==> src/rtl/gf2mz_packer.sv <==
// -----------------------------------------------------------------------------
// gf2mz_packer
// Loads one operand polynomial of the GF(2^m)[z] multiplier into its
// single-port operand memory. Coefficients arrive one per transfer in index
// order. They are packed d per word, lane 0 in the MSB slice, and the
// ceil(n/d) words are written to ascending addresses starting at 0.
//
// Ports
//   clk       : single clock, rising edge
//   rst_b     : synchronous reset, active HIGH despite the name
//   start     : begin a load (sampled only while idle)
//   in_valid  : in_data carries a coefficient
//   in_data   : m-bit coefficient
//   in_ready  : block accepts in_data this cycle (registered)
//   mem_we    : one-cycle write strobe to the operand memory
//   mem_addr  : word address, held between writes
//   mem_do    : packed word, held between writes
//   busy      : load in progress (LOAD, FLUSH, DONE)
//   done      : one-cycle pulse after the last word has been written
// -----------------------------------------------------------------------------
module gf2mz_packer #(
   parameter int n     = 83,
   parameter int m     = 67,
   parameter int d     = 5,
   parameter int WIDTH = m * d,
   parameter int DEPTH = (n / d) + (((n % d) != 0) ? 1 : 0),
   parameter int AW    = (DEPTH > 1) ? $clog2(DEPTH) : 1
) (
   input  logic             clk,
   input  logic             rst_b,
   input  logic             start,
   input  logic             in_valid,
   input  logic [m-1:0]     in_data,
   output logic             in_ready,
   output logic             mem_we,
   output logic [AW-1:0]    mem_addr,
   output logic [WIDTH-1:0] mem_do,
   output logic             busy,
   output logic             done
);

   localparam int IW = (n > 1) ? $clog2(n) : 1;
   localparam int JW = (d > 1) ? $clog2(d) : 1;

   typedef enum logic [1:0] {
      S_IDLE  = 2'd0,
      S_LOAD  = 2'd1,
      S_FLUSH = 2'd2,
      S_DONE  = 2'd3
   } state_t;

   state_t           r_state;
   logic [IW-1:0]    r_i;      // index of the next coefficient
   logic [JW-1:0]    r_j;      // next lane within the current word
   logic [AW-1:0]    r_w;      // address of the word being assembled
   logic [WIDTH-1:0] r_acc;    // partially filled word
   logic             r_ready;
   logic             r_we;
   logic [AW-1:0]    r_addr;
   logic [WIDTH-1:0] r_do;
   logic             r_busy;
   logic             r_done;

   logic             w_xfer;
   logic             w_last;
   logic             w_full;
   logic             w_complete;
   logic [WIDTH-1:0] w_acc_new;

   // r_ready is high exactly while in LOAD, so it doubles as the state qualifier.
   assign w_xfer     = in_valid & r_ready;
   assign w_last     = (r_i == IW'(n - 1));
   assign w_full     = (r_j == JW'(d - 1));
   assign w_complete = w_xfer & (w_last | w_full);

   // Accumulator with the incoming coefficient merged into lane r_j. Lanes
   // beyond r_j are still zero, which gives the zero padding of a short
   // final word for free.
   for (genvar gi = 0; gi < d; gi++) begin : g_lane
      assign w_acc_new[WIDTH-1-gi*m -: m] =
         (r_j == JW'(gi)) ? in_data : r_acc[WIDTH-1-gi*m -: m];
   end

   always_ff @(posedge clk) begin
      if (rst_b) begin
         r_state <= S_IDLE;
         r_i     <= '0;
         r_j     <= '0;
         r_w     <= '0;
         r_acc   <= '0;
         r_ready <= 1'b0;
         r_we    <= 1'b0;
         r_addr  <= '0;
         r_do    <= '0;
         r_busy  <= 1'b0;
         r_done  <= 1'b0;
      end else begin
         r_we   <= 1'b0;
         r_done <= 1'b0;
         case (r_state)
            S_IDLE: begin
               if (start) begin
                  r_i     <= '0;
                  r_j     <= '0;
                  r_w     <= '0;
                  r_acc   <= '0;
                  r_ready <= 1'b1;
                  r_busy  <= 1'b1;
                  r_state <= S_LOAD;
               end
            end
            S_LOAD: begin
               if (w_xfer) begin
                  r_i <= r_i + 1'b1;
                  if (w_complete) begin
                     // The word goes to its own output register so the
                     // accumulator is free for the very next coefficient.
                     r_we   <= 1'b1;
                     r_addr <= r_w;
                     r_do   <= w_acc_new;
                     r_acc  <= '0;
                     r_j    <= '0;
                     r_w    <= r_w + 1'b1;
                  end else begin
                     r_acc <= w_acc_new;
                     r_j   <= r_j + 1'b1;
                  end
                  if (w_last) begin
                     r_ready <= 1'b0;
                     r_state <= S_FLUSH;
                  end
               end
            end
            S_FLUSH: begin
               // The final write strobe is visible during this cycle.
               r_done  <= 1'b1;
               r_state <= S_DONE;
            end
            S_DONE: begin
               r_busy  <= 1'b0;
               r_state <= S_IDLE;
            end
            default: begin
               r_state <= S_IDLE;
            end
         endcase
      end
   end

   assign in_ready = r_ready;
   assign mem_we   = r_we;
   assign mem_addr = r_addr;
   assign mem_do   = r_do;
   assign busy     = r_busy;
   assign done     = r_done;

endmodule
==> config.mk <==
export PLATFORM = ihp-sg13g2
export DESIGN_NAME = gf2mz_packer
export DESIGN_NICKNAME = d
export VERILOG_FILES = /design/src/rtl/gf2mz_packer.sv
export SDC_FILE = /design/constraint.sdc
export NUM_CORES = 1
export LEC_CHECK = 0
export BUFFER_PORTS_ARGS = -buffer_cell sg13g2_buf_2
export CAP_MARGIN = 30
export CORE_ASPECT_RATIO = 1.5
export CORE_UTILIZATION = 41
export DETAILED_ROUTE_END_ITERATION = 10
export GPL_TIMING_DRIVEN = 0
export MAX_ROUTING_LAYER = Metal4
export PLACE_DENSITY = 0.66
export SETUP_SLACK_MARGIN = 0.05
export SYNTH_ARGS = -nofsm -noshare
export SYNTH_HDL_FRONTEND = slang
export SYNTH_SLANG_ARGS = --single-unit
==> constraint.sdc <==
create_clock -name clk -period 1.55 [get_ports clk]
set_clock_uncertainty 0.1 [all_clocks]
set_input_delay 0.2325 -clock clk [delete_from_list [all_inputs] [get_ports clk]]
set_output_delay 0.2325 -clock clk [all_outputs]
set_load 0.03 [all_outputs]
### Yosys cells after proc, flatten, opt, wreduce, memory -nomap -nowiden

Index checks and enable logic that the tools add are counted.
Widths: inputs -> output; s select.

* flip-flop bits (word level): 696
* input bits: 71
* output and inout bits: 344
* logic and storage cells: 73

* add/subtract/negate cells: 3
* equal/unequal tests: 12
* mux-type cells: 31
* bitwise gates (word level): 5
* reductions and logical operators: 11

Operators by type and width (number)
* $mux 335: 3
* $pmux 335 s2: 1
* $mux 67: 5
* $mux 5: 3
* $mux 7: 2
* $pmux 7 s2: 1
* $pmux 5 s2: 1
* $mux 3: 3
* $reduce_and 3->1: 3
* $ne 2x2->1 const B: 4
* $pmux 2 s4: 1
* $reduce_and 4->1: 2
* $add 7x1->7 const B: 1
* $eq 7x7->1 const B: 1
* $eq 3x2->1 const B: 2
* $mux 2: 3
* $pmux 3 s2: 1
* $add 5x1->5 const B: 1
* $mux 1: 5
* $eq 2x2->1 const B: 2
* $pmux 1 s2: 2
* $reduce_bool 2->1: 2
* $add 3x1->3 const B: 1
* $eq 3x1->1 const B: 1
* other kinds (9): 11

### Logic depth before layout (Yosys ltp)

Gate-level depths: netlist (run 1).

* depth in word-level cells: 6
* gate-level depth with buffers: 12
* depth with buffers taken out: 5

### Worst setup path before layout (run 1)

OpenSTA, ideal clock, no wires.

* path kind: reg-to-reg
* start: register r_ready, in the netlist in_ready
* end: register r_acc[37]
* setup time: 0.116 ns
* arrival time: 1.256 ns
* required time: 1.334 ns
* path slack: 0.078 ns
* cell stages (with the launch flop): 12
* path buffers: 6
* clock period less this slack: 1.472 ns
* cells stage by stage: dfrbpq_1 > and2_1 > buf_2 > and2_1 > buf_4 > nand3_1 > buf_8 > a21oi_2 > buf_4 > buf_8 > buf_8 > and2_1

* cells in the longest elaborated chain, start to end: 5
* elaborated cells on any way between the ends: 7
* those cells by class: eq/ne: 1; mux: 3; bitwise: 2; reduce/logical: 1

Ends and longest elaborated chain
* start: declaration: RTL line 57 `logic r_ready;`
* start signal: assignment: RTL line 91 `r_ready <= 1'b0;`
* start signal: assignment: RTL line 107 `r_ready <= 1'b1;`
* start signal: assignment: RTL line 129 `r_ready <= 1'b0;`
* $and 1x1->1 (*): RTL line 71 `assign w_xfer = in_valid & r_ready;`
* $and 1x1->1: RTL line 74 `assign w_complete = w_xfer & (w_last | w_full);`
* $mux 335: RTL line 115 `if (w_complete) begin`
* $mux 335: RTL line 113 `if (w_xfer) begin`
* $pmux 335 s2: RTL line 100 `case (r_state)`
* end signal: assignment: RTL line 125 `r_acc <= w_acc_new;`
* end: declaration: RTL line 56 `logic [WIDTH-1:0] r_acc;`

Every way passes the cells marked *; elsewhere a longest branch is shown, timed or not. The select of a mux whose other input is x is not followed.
A chain may end at the register's enable or synchronous reset.

### Final worst setup path (run 1)

* start: register r_i[1]
* end: register r_i[2]

* cells in the longest elaborated chain, start to end: 3

Ends and longest elaborated chain
* start: declaration: RTL line 53 `logic [IW-1:0] r_i;`
* start signal: assignment: RTL line 114 `r_i <= r_i + 1'b1;`
* $add 7x1->7: RTL line 114
* $mux 7: RTL line 113
* $pmux 7 s2: RTL line 100

Every way passes these cells. The select of a mux whose other input is x is not followed.

==> qor.yml, run 1 <==
power:
  finalPower_mw: 43.06
  power.density_nw_per_um2: 481.1
  p_leak_nw: 4428
  ir_drop_uv: 10200
finish:
  final_cell_count_no_fill: 5091
  finalInstanceArea_um2: 89490
  areaGrowthSynthToFinish_pct: 48.05
  nets: 5152
  drive_gt1_share_pct: 28.38
  fin_util_pct: 61.01
hold_path:
  hold_path.class: "in2reg"
timing:
  finalMaxSlewViolations: 0
  fin_tns_setup_ns: -50.22
  finalCritPeriodShare_pct: 112.6
  finalWorstSetupSlack_ns: -0.1954
  fin_crit_ns: 1.745
  rsz0062_at_grt: "yes"
  relSlewSlack_pct: 86.55
  drv_fanout: 2
  fmax_ghz: 0.5729
  worstMarginPinSlew_ns: 0.3372
  hold_viol: 0
  holdWs_ns: 0.07518
  setup_viol: 621
route:
  first_iter_violations: 1824
  drc: 0
  vias: 28490
  viasPerCell: 5.597
  wl_mm: 172.6
  wl_per_cell_um: 33.90
  ant_nets: 0
  dr.pass1.iters: 5
run_status:
  status: "finished with violations"
  violations: "max-fanout violations, negative setup slack"
clock_tree:
  tritoncts: "done"
  cts_max_level: 4
  numCtsBuffers: 104
  cts_root_buffer: "buf_16"
  clock_latency_ns: 0.36
  cts.sinks: 696
  clockBufferDepth: 3
  cts.reportedPaths.clkPinSlew_ns: 0.03
yosys:
  syn_area_um2: 60450
  synth-seq-cells: 696
  synth_top_cell_area_share_pct: 56.41
  yosysTopAreaCell: "dfrbpq_1"
  synth_ff_type: "dfrbpq_1"
  syn_inst: 3398
  yosys.cell_count.top_type: "dfrbpq_1"
  ys_top_cells_by_area: "dfrbpq_1, mux2_1, nor2_1"
  syn_avg_cell_area_um2: 17.79
  synthTopCellsByCount: "dfrbpq_1, nor2_1, nand2_1"
  seq_area_frac_synth_pct: 56.41
  ys_types: 35
  ys_warn_count: 1
die:
  chipWidth_um: 348.5
  tapCellCount: 0
  dieArea_um2: 176100
  num_rows: 124
  pin_count: 415
  fp.dieH_um: 505.3
  coreArea_um2: 146700
  start_util_pct: 41.21
global_route:
  grt_util_all_layers_pct: 16.78
  grt_overflow: 0
  antenna_found_initial: 5
  grt_pass1_vias: 28180
  grt_max_degree: 17
  grt_pass1_wl_mm: 236.9
place:
  dpl-instance-area_um2: 70790
  gp_congestion: 0.6441
  numPlacedInstances: 4732
  dp_hpwl_mm: 131.5
  portBuffers: 346
  place_ws_ns: -1.069
critical_path:
  required_ns: 1.69
  worstSetupStartpointType: "flop"
  path_class: "reg2reg"
  path_max_fanout: 4
  critPathArrivalTime_ns: 1.88
  worst_setup_path_end_kind: "flop"
job:
  max_cap_viol_count: 0
-- layout make-up --
| type | instances | area, µm² |
|---|---|---|
| multi-input combinational | 2155 | 22850 |
| sequential | 696 | 34100 |
| buffer | 307 | 5939 |
| fill | 7097 | 57200 |
| tie | 696 | 5051 |
| antenna | 3 | 16.33 |
| timing repair buffer | 901 | 15200 |
| inverter | 220 | 1201 |
| clock buffer | 113 | 5126 |
-- worst paths after layout --
| kind | startpoint | end | slack (ns) | depth (start not counted) |
|---|---|---|---|---|
| worst max-delay path | r_i[1] | r_i[2] | -0.20 | 18 |
| worst min-delay path | start | in_ready | 0.08 | 4 |
| worst max register to register | r_i[1] | r_i[2] | -0.20 | 18 |
| worst min register to register | r_acc[39] | r_acc[39] | 0.17 | 1 |
-- critical path, cell delays in order, from the launching register on --
cell	delay, ns
dfrbpq_2	0.19
buf_8	0.07
buf_1	0.08
buf_1	0.09
buf_1	0.08
buf_1	0.08
buf_1	0.08
buf_1	0.07
buf_1	0.07
buf_1	0.06
buf_1	0.06
buf_1	0.07
buf_1	0.07
buf_1	0.09
buf_1	0.07
nand2_1	0.06
nor3_1	0.10
a22oi_1	0.09
nor2_1	0.05
-- routing by layer --
metal   GRT usage, %  vias up  wire length, µm  share of wire (%)
Metal1             -    14230                -                  -
Metal2         31.72    13430            96020                 56
Metal3         17.82      834            69280                 40
Metal4        0.5307        0             7289                4.2
Metal5             -        -                0                  0
-- logic make-up (layout without fill, tap and decap cells) --
family                 after synthesis  count (layout)  synth area share (%)
XOR/XNOR                             2               2               0.04803
AO/OA/AOI/OAI                      326             326                 4.965
multiplexers                       323             323                 9.695
buffers and inverters              546            1541                 9.302
other                                1             699               0.01201
AND/OR/NAND/NOR                   1504            1504                 19.57
flip-flops                         696             696                 56.41
-- layout by cell type (no fill, tap or decap), types with 2 or more instances in the layout --
master,count
tiehi,696
dfrbpq_1,693
buf_2,418
nor2_1,362
nand2_1,361
nor2_2,323
mux2_1,323
buf_16,320
buf_1,303
o21ai_1,243
inv_1,218
nor3_1,213
buf_8,177
nor3_2,133
a21oi_1,73
and2_1,72
buf_4,53
dlygate4sd3_1,50
nand3_1,11
a21oi_2,8
nand4_1,7
nand3b_1,4
antennanp,3
nand2b_1,3
nand2_2,3
or2_1,3
dfrbpq_2,3
inv_2,2
nor2b_1,2
-- power breakdown --
part / total [mW] / switching, mW / internal, mW
logic: 2.40 / 1.26 / 1.14
registers: 24.5 / 0.0269 / 24.4
clock network: 16.2 / 5.61 / 10.6
-- registers in the layout, indices dropped and copies added, names as in the netlist --
name and count:
busy 1, done 1, in_ready 1, mem_addr 5, mem_do 335, mem_we 1
r_acc 335, r_i 7, r_j 3, r_state 2, r_w 5
-- what timing repair did --
item,in CTS,in global routing
hold buffers,50,0
resized for setup,833,594
setup endpoints to repair,677,682
endpoints found under the hold margin,50,0
pin swaps,168,221
setup buffers,110,105
(Power assumes the default switching activity.)
==> inputs of run 2 (changes only) <==
- PLACE_DENSITY: 0.66 -> not set
- PLACE_DENSITY_LB_ADDON: not set -> 0.05
- SKIP_LAST_GASP: not set -> 1
==> qor.yml, run 2 (synthesis results as in run 1) <==
critical_path:
  required_ns: 1.67  # -0.02 ns
  critPathArrivalTime_ns: 1.86  # -0.02 ns
  worstSetupStartpointType: "flop"
  path_max_fanout: 8  # +4
  worst_setup_path_end_kind: "flop"
  path_class: "reg2reg"
global_route:
  groute.layer.metal4.usage_pct: 0.7415  # +0.21 points
  grt_use_metal3_pct: 18.49  # +0.66 points
  antenna_found_initial: 4  # -1
  grt_pass1_wl_mm: 235.8  # -0.46%
  grt_max_degree: 17  # unchanged
  grt_pass1_vias: 27620  # -2.0%
  grt-busiest-layer: "Metal2"
  grt_util_all_layers_pct: 16.90  # +0.12 points
  grt_overflow: 0  # unchanged
  use_metal2_pct: 31.08  # -0.64 points
route:
  viasPerCell: 5.388  # -3.7%
  vias: 27230  # -4.4%
  drc: 0  # unchanged
  first_iter_violations: 1639  # -10%
  ant_nets: 0  # unchanged
  wl_mm: 170.4  # -1.3%
  wl_per_cell_um: 33.71  # -0.55%
  dr.pass1.iters: 5  # unchanged
finish:
  fin_util_pct: 59.52  # -1.5 points
  drive_gt1_share_pct: 24.96  # -3.4 points
  areaGrowthSynthToFinish_pct: 44.45
  final_cell_mix: "tiehi, dfrbpq_1, nor2_1"
  fillers: 7582  # +6.8%
  final_cell_count_no_fill: 5053  # -0.75%
  final_common_cell: "tiehi"
  nets: 5116  # -0.70%
timing:
  finalWorstSetupSlack_ns: -0.1953  # +0.0001120 ns
  setup_viol: 633  # +1.9%
  fin_tns_setup_ns: -57.41  # -7.187 ns
  fmax_ghz: 0.5730  # about the same
  drv_fanout: 1  # -1
  finalMaxSlewViolations: 0  # unchanged
  finalCritPeriodShare_pct: 112.6  # about the same
  fin_crit_ns: 1.745  # -0.0001120 ns
  worstMarginPinSlew_ns: 0.3218  # -0.01535 ns
  relSlewSlack_pct: 87.17  # +0.61 points
  hold_viol: 0  # unchanged
  rsz0062_at_grt: "yes"
clock_tree:
  cts.sinks: 696  # unchanged
  cts.reportedPaths.clkPinSlew_ns: 0.03  # about the same
  clockBufferDepth: 3  # unchanged
  cts_max_level: 4  # unchanged
  cts_root_buffer: "buf_16"
  numCtsBuffers: 104  # unchanged
  clock_latency_ns: 0.35  # about the same
  tritoncts: "done"
die:
  tapCellCount: 0  # unchanged
  dieArea_um2: 176100  # unchanged
  pin_count: 415  # unchanged
  chipWidth_um: 348.5  # unchanged
  num_rows: 124  # unchanged
  coreArea_um2: 146700  # unchanged
  start_util_pct: 41.21  # unchanged
  fp.dieH_um: 505.3  # unchanged
power:
  p_leak_nw: 4449  # +0.47%
  finalPower_mw: 43.06  # about the same
  power.density_nw_per_um2: 493.1  # +2.5%
  ir_drop_uv: 9982  # -2.2%
run_status:
  status: "finished with violations"
  violations: "max-fanout violations, negative setup slack"
place:
  numPlacedInstances: 4731  # -0.021%
  portBuffers: 346  # unchanged
  place_ws_ns: -1.128  # -0.05898 ns
  dp_hpwl_mm: 133.3  # +1.4%
  gp_congestion: 0.6450  # +0.14%
job:
  max_cap_viol_count: 0  # unchanged
hold_path:
  hold_path.class: "in2reg"
run 2: changes by cell type in the layout (fill, tap and decap cells not counted), sizes merged:
cell / before / now
antennanp: 3 / 1
buf: 1271 / 1240
dlygate4sd3: 50 / 45
run 2: power by group:
group          total (mW)  internal (mW)  switching, mW
clock                16.2           10.6           5.63
sequential           24.5           24.4         0.0279
combinational        2.38           1.13           1.24
total                43.1           36.2           6.90
run 2: final timing paths:
check	startpoint	to	slack [ns]	depth (start not counted)
setup / recovery	r_i[1]	mem_do[151]	-0.20	14
hold / removal	in_data[24]	r_acc[292]	0.05	3
setup reg to reg	r_i[1]	mem_do[151]	-0.20	14
hold reg to reg	r_acc[37]	r_acc[37]	0.17	1
run 2: area by class of cell:
class,count,area [µm²],share of cell area (%)
diodes,1,5.443,0.006234
plain buffers,318,6439,7.375
clock buffers,113,5126,5.870
inverters,220,1201,1.376
multi-input cells,2155,22100,25.31
flip-flops and latches,696,34100,39.06
tie cells,696,5051,5.785
repair buffers,854,13290,15.22
run 2: worst max-delay path, stage by stage (launching register included):
cell,delay (ns)
dfrbpq_1,0.19
buf_8,0.08
nand3b_1,0.12
or4_1,0.18
buf_2,0.09
a21oi_2,0.07
buf_8,0.11
buf_16,0.08
buf_16,0.07
buf_16,0.09
buf_1,0.13
buf_16,0.10
buf_8,0.07
nor2_1,0.04
nor3_1,0.09
run 2: stage by stage:
step                      hold slack, ns  instance area, µm²
after CTS                      0.0003604               82860
after floorplan                   0.1541               65490
final                            0.05232               87320
after global routing           0.0002979               87310
after detailed placement          0.1643               70770
after global placement            0.1629               68630
run 2: timing repair:
item                                    CTS  global route
endpoints found under the setup margin  689           686
gates cloned                              0             0
hold buffers                             39             6
setup buffers                            96            76
gates resized for setup                 723           421
pin swaps                               127            98
endpoints found under the hold margin    39             6
run 2: per-layer routing:
metal / up-vias / wire [µm] / part of all wire, %
Metal3: 568 / 70570 / 41
Metal2: 12490 / 93350 / 55
Metal4: 0 / 6437 / 3.8
Metal1: 14170 / - / -
Metal5: - / 0 / 0
==> inputs of run 3 (changes only) <==
- PLACE_DENSITY: not set -> 0.59
- PLACE_DENSITY_LB_ADDON: 0.05 -> not set
==> qor.yml, run 3 (synthesis results as in run 1) <==
run_status:
  status: "finished with violations"
  violations: "max-fanout violations, negative setup slack"
critical_path:
  path_class: "reg2reg"
  slowest_stage: "dfrbpq_2"
  critical_path.top_delay_family: "buffers and inverters"
  worst_setup_path_end_kind: "flop"
  cpPeakStageDelay_ns: 0.21  # +0.02 ns
  critPathArrivalTime_ns: 1.86  # about the same
  path_cells: "and2_1 -> buf_2 -> nand3_1 -> buf_4 -> nor3_2 -> a21oi_2 -> buf_8 -> buf_16 -> buf_1 -> buf_16 -> buf_16 -> o21ai_1"
  worstSetupStartpointType: "flop"
  required_ns: 1.67  # about the same
  r2r_start: "in_ready"
  crit_path_frequent_cell: "buf_16"
  path_max_fanout: 8  # unchanged
  cp-startpoint: "in_ready"
  critPathBufInv: 7  # -2
die:
  coreArea_um2: 146700  # unchanged
  start_util_pct: 41.21  # unchanged
  num_rows: 124  # unchanged
  fp.dieH_um: 505.3  # unchanged
  chipWidth_um: 348.5  # unchanged
  pin_count: 415  # unchanged
  tapCellCount: 0  # unchanged
  dieArea_um2: 176100  # unchanged
route:
  wl_per_cell_um: 33.55  # -0.49%
  vias: 27940  # +2.6%
  drc: 0  # unchanged
  dr.pass1.iters: 7  # +2
  wl_mm: 170.6  # +0.14%
  wl_metal3_mm: 69.24  # -1.9%
  viasPerCell: 5.494  # +2.0%
  first_iter_violations: 1639  # unchanged
  wl_metal4_mm: 7.880  # +22%
  ant_nets: 0  # unchanged
  wl_metal2_mm: 93.48  # +0.14%
global_route:
  grt_max_degree: 17  # unchanged
  grt_pass1_wl_mm: 235.3  # -0.23%
  grt_util_all_layers_pct: 16.68  # -0.21 points
  antenna_found_initial: 3  # -1
  grt_overflow: 0  # unchanged
  grt_pass1_vias: 28180  # +2.0%
power:
  ir_drop_uv: 13880  # +39%
  p_leak_nw: 4384  # -1.5%
  power.density_nw_per_um2: 479.0  # -2.9%
clock_tree:
  clockBufferDepth: 3  # unchanged
  cts_max_level: 4  # unchanged
  clock_latency_ns: 0.35  # about the same
  cts.reportedPaths.clkPinSlew_ns: 0.03  # about the same
  tritoncts: "done"
  cts.sinks: 696  # unchanged
  numCtsBuffers: 104  # unchanged
  cts_root_buffer: "buf_16"
hold_path:
  hold_start: "in_data[21]"
  hold_path.class: "in2reg"
timing:
  relSlewSlack_pct: 86.24  # -0.93 points
  finalWorstSetupSlack_ns: -0.1937  # +0.001648 ns
  drv_fanout: 1  # unchanged
  worstMarginPinSlew_ns: 0.3450  # +0.02322 ns
  hold_viol: 0  # unchanged
  fmax_ghz: 0.5735  # about the same
  rsz0062_at_grt: "yes"
  setup_viol: 656  # +3.6%
  finalMaxSlewViolations: 0  # unchanged
  finalCritPeriodShare_pct: 112.5  # about the same
  fin_crit_ns: 1.744  # -0.001648 ns
finish:
  fin_util_pct: 61.51  # +2.0 points
  drive_gt1_share_pct: 29.95  # +5.0 points
  areaGrowthSynthToFinish_pct: 49.27
  nets: 5149  # +0.65%
  diodes: 0  # -1
  finalInstanceArea_um2: 90230  # +3.3%
  final_cell_mix: "tiehi, dfrbpq_1, buf_2"
  final_common_cell: "tiehi"
job:
  max_cap_viol_count: 0  # unchanged
place:
  dp_hpwl_mm: 130.5  # -2.1%
  portBuffers: 346  # unchanged
  dpl-instance-area_um2: 70790  # about the same
  gp_congestion: 0.6343  # -1.7%
  place_ws_ns: -1.013  # +0.1151 ns
-- run 3: final timing paths --
kind / end / slack [ns] / cells past startpoint
worst max-delay path: r_acc[178] / -0.19 / 12
worst min-delay path: r_acc[289] / 0.09 / 3
worst max register to register: r_acc[178] / -0.19 / 12
worst min register to register: r_acc[42] / 0.17 / 1
-- run 3: where the power goes --
part	switching [mW]	total (mW)	internal, mW
Sequential	0.0274	24.5	24.4
Clock	5.63	16.2	10.6
Combinational	1.30	2.54	1.24
-- run 3: through the flow --
stage	hold slack [ns]	total power, mW	cells	setup TNS (ns)
2_1_floorplan	0.1541	25.58	4093	0
3_5_place_dp	0.1642	26.20	4732	-435.88
5_1_grt	-0.003334	44.11	5085	-141.21
6_report	0.09261	43.22	5085	-65.37
3_3_place_gp	0.1629	25.99	4439	-74.30
4_1_cts	0.0009170	43.09	5027	-60.24
-- run 3: area by class of cell --
cell class | instances | area (µm²)
Buffer | 309 | 6457
Clock buffer | 113 | 5126
Fill cell | 7163 | 56460
Inverter | 220 | 1201
Multi-Input combinational cell | 2155 | 23330
Sequential cell | 696 | 34100
Tie cell | 696 | 5051
Timing Repair Buffer | 896 | 14960
-- run 3: metal layers --
layer / vias up / share of wire, % / GRT usage [%]
Metal1: 14210 / - / -
Metal2: 13020 / 55 / 31.15
Metal3: 707 / 41 / 17.91
Metal4: 0 / 4.6 / 0.6894
Metal5: - / 0 / -
-- run 3: tightest hold or removal path, delay by kind of cell --
family | cells | cell delay [ns]
AO/OA/AOI/OAI | 1 | 0.05
AND/OR/NAND/NOR | 1 | 0.09
buffers and inverters | 1 | 0.13
-- run 3: what timing repair did --
item	CTS	global route
resized for setup	1069	457
pin swaps	167	262
hold endpoints to repair	51	0
setup buffers	143	88
setup endpoints to repair	681	691
hold buffers	50	0
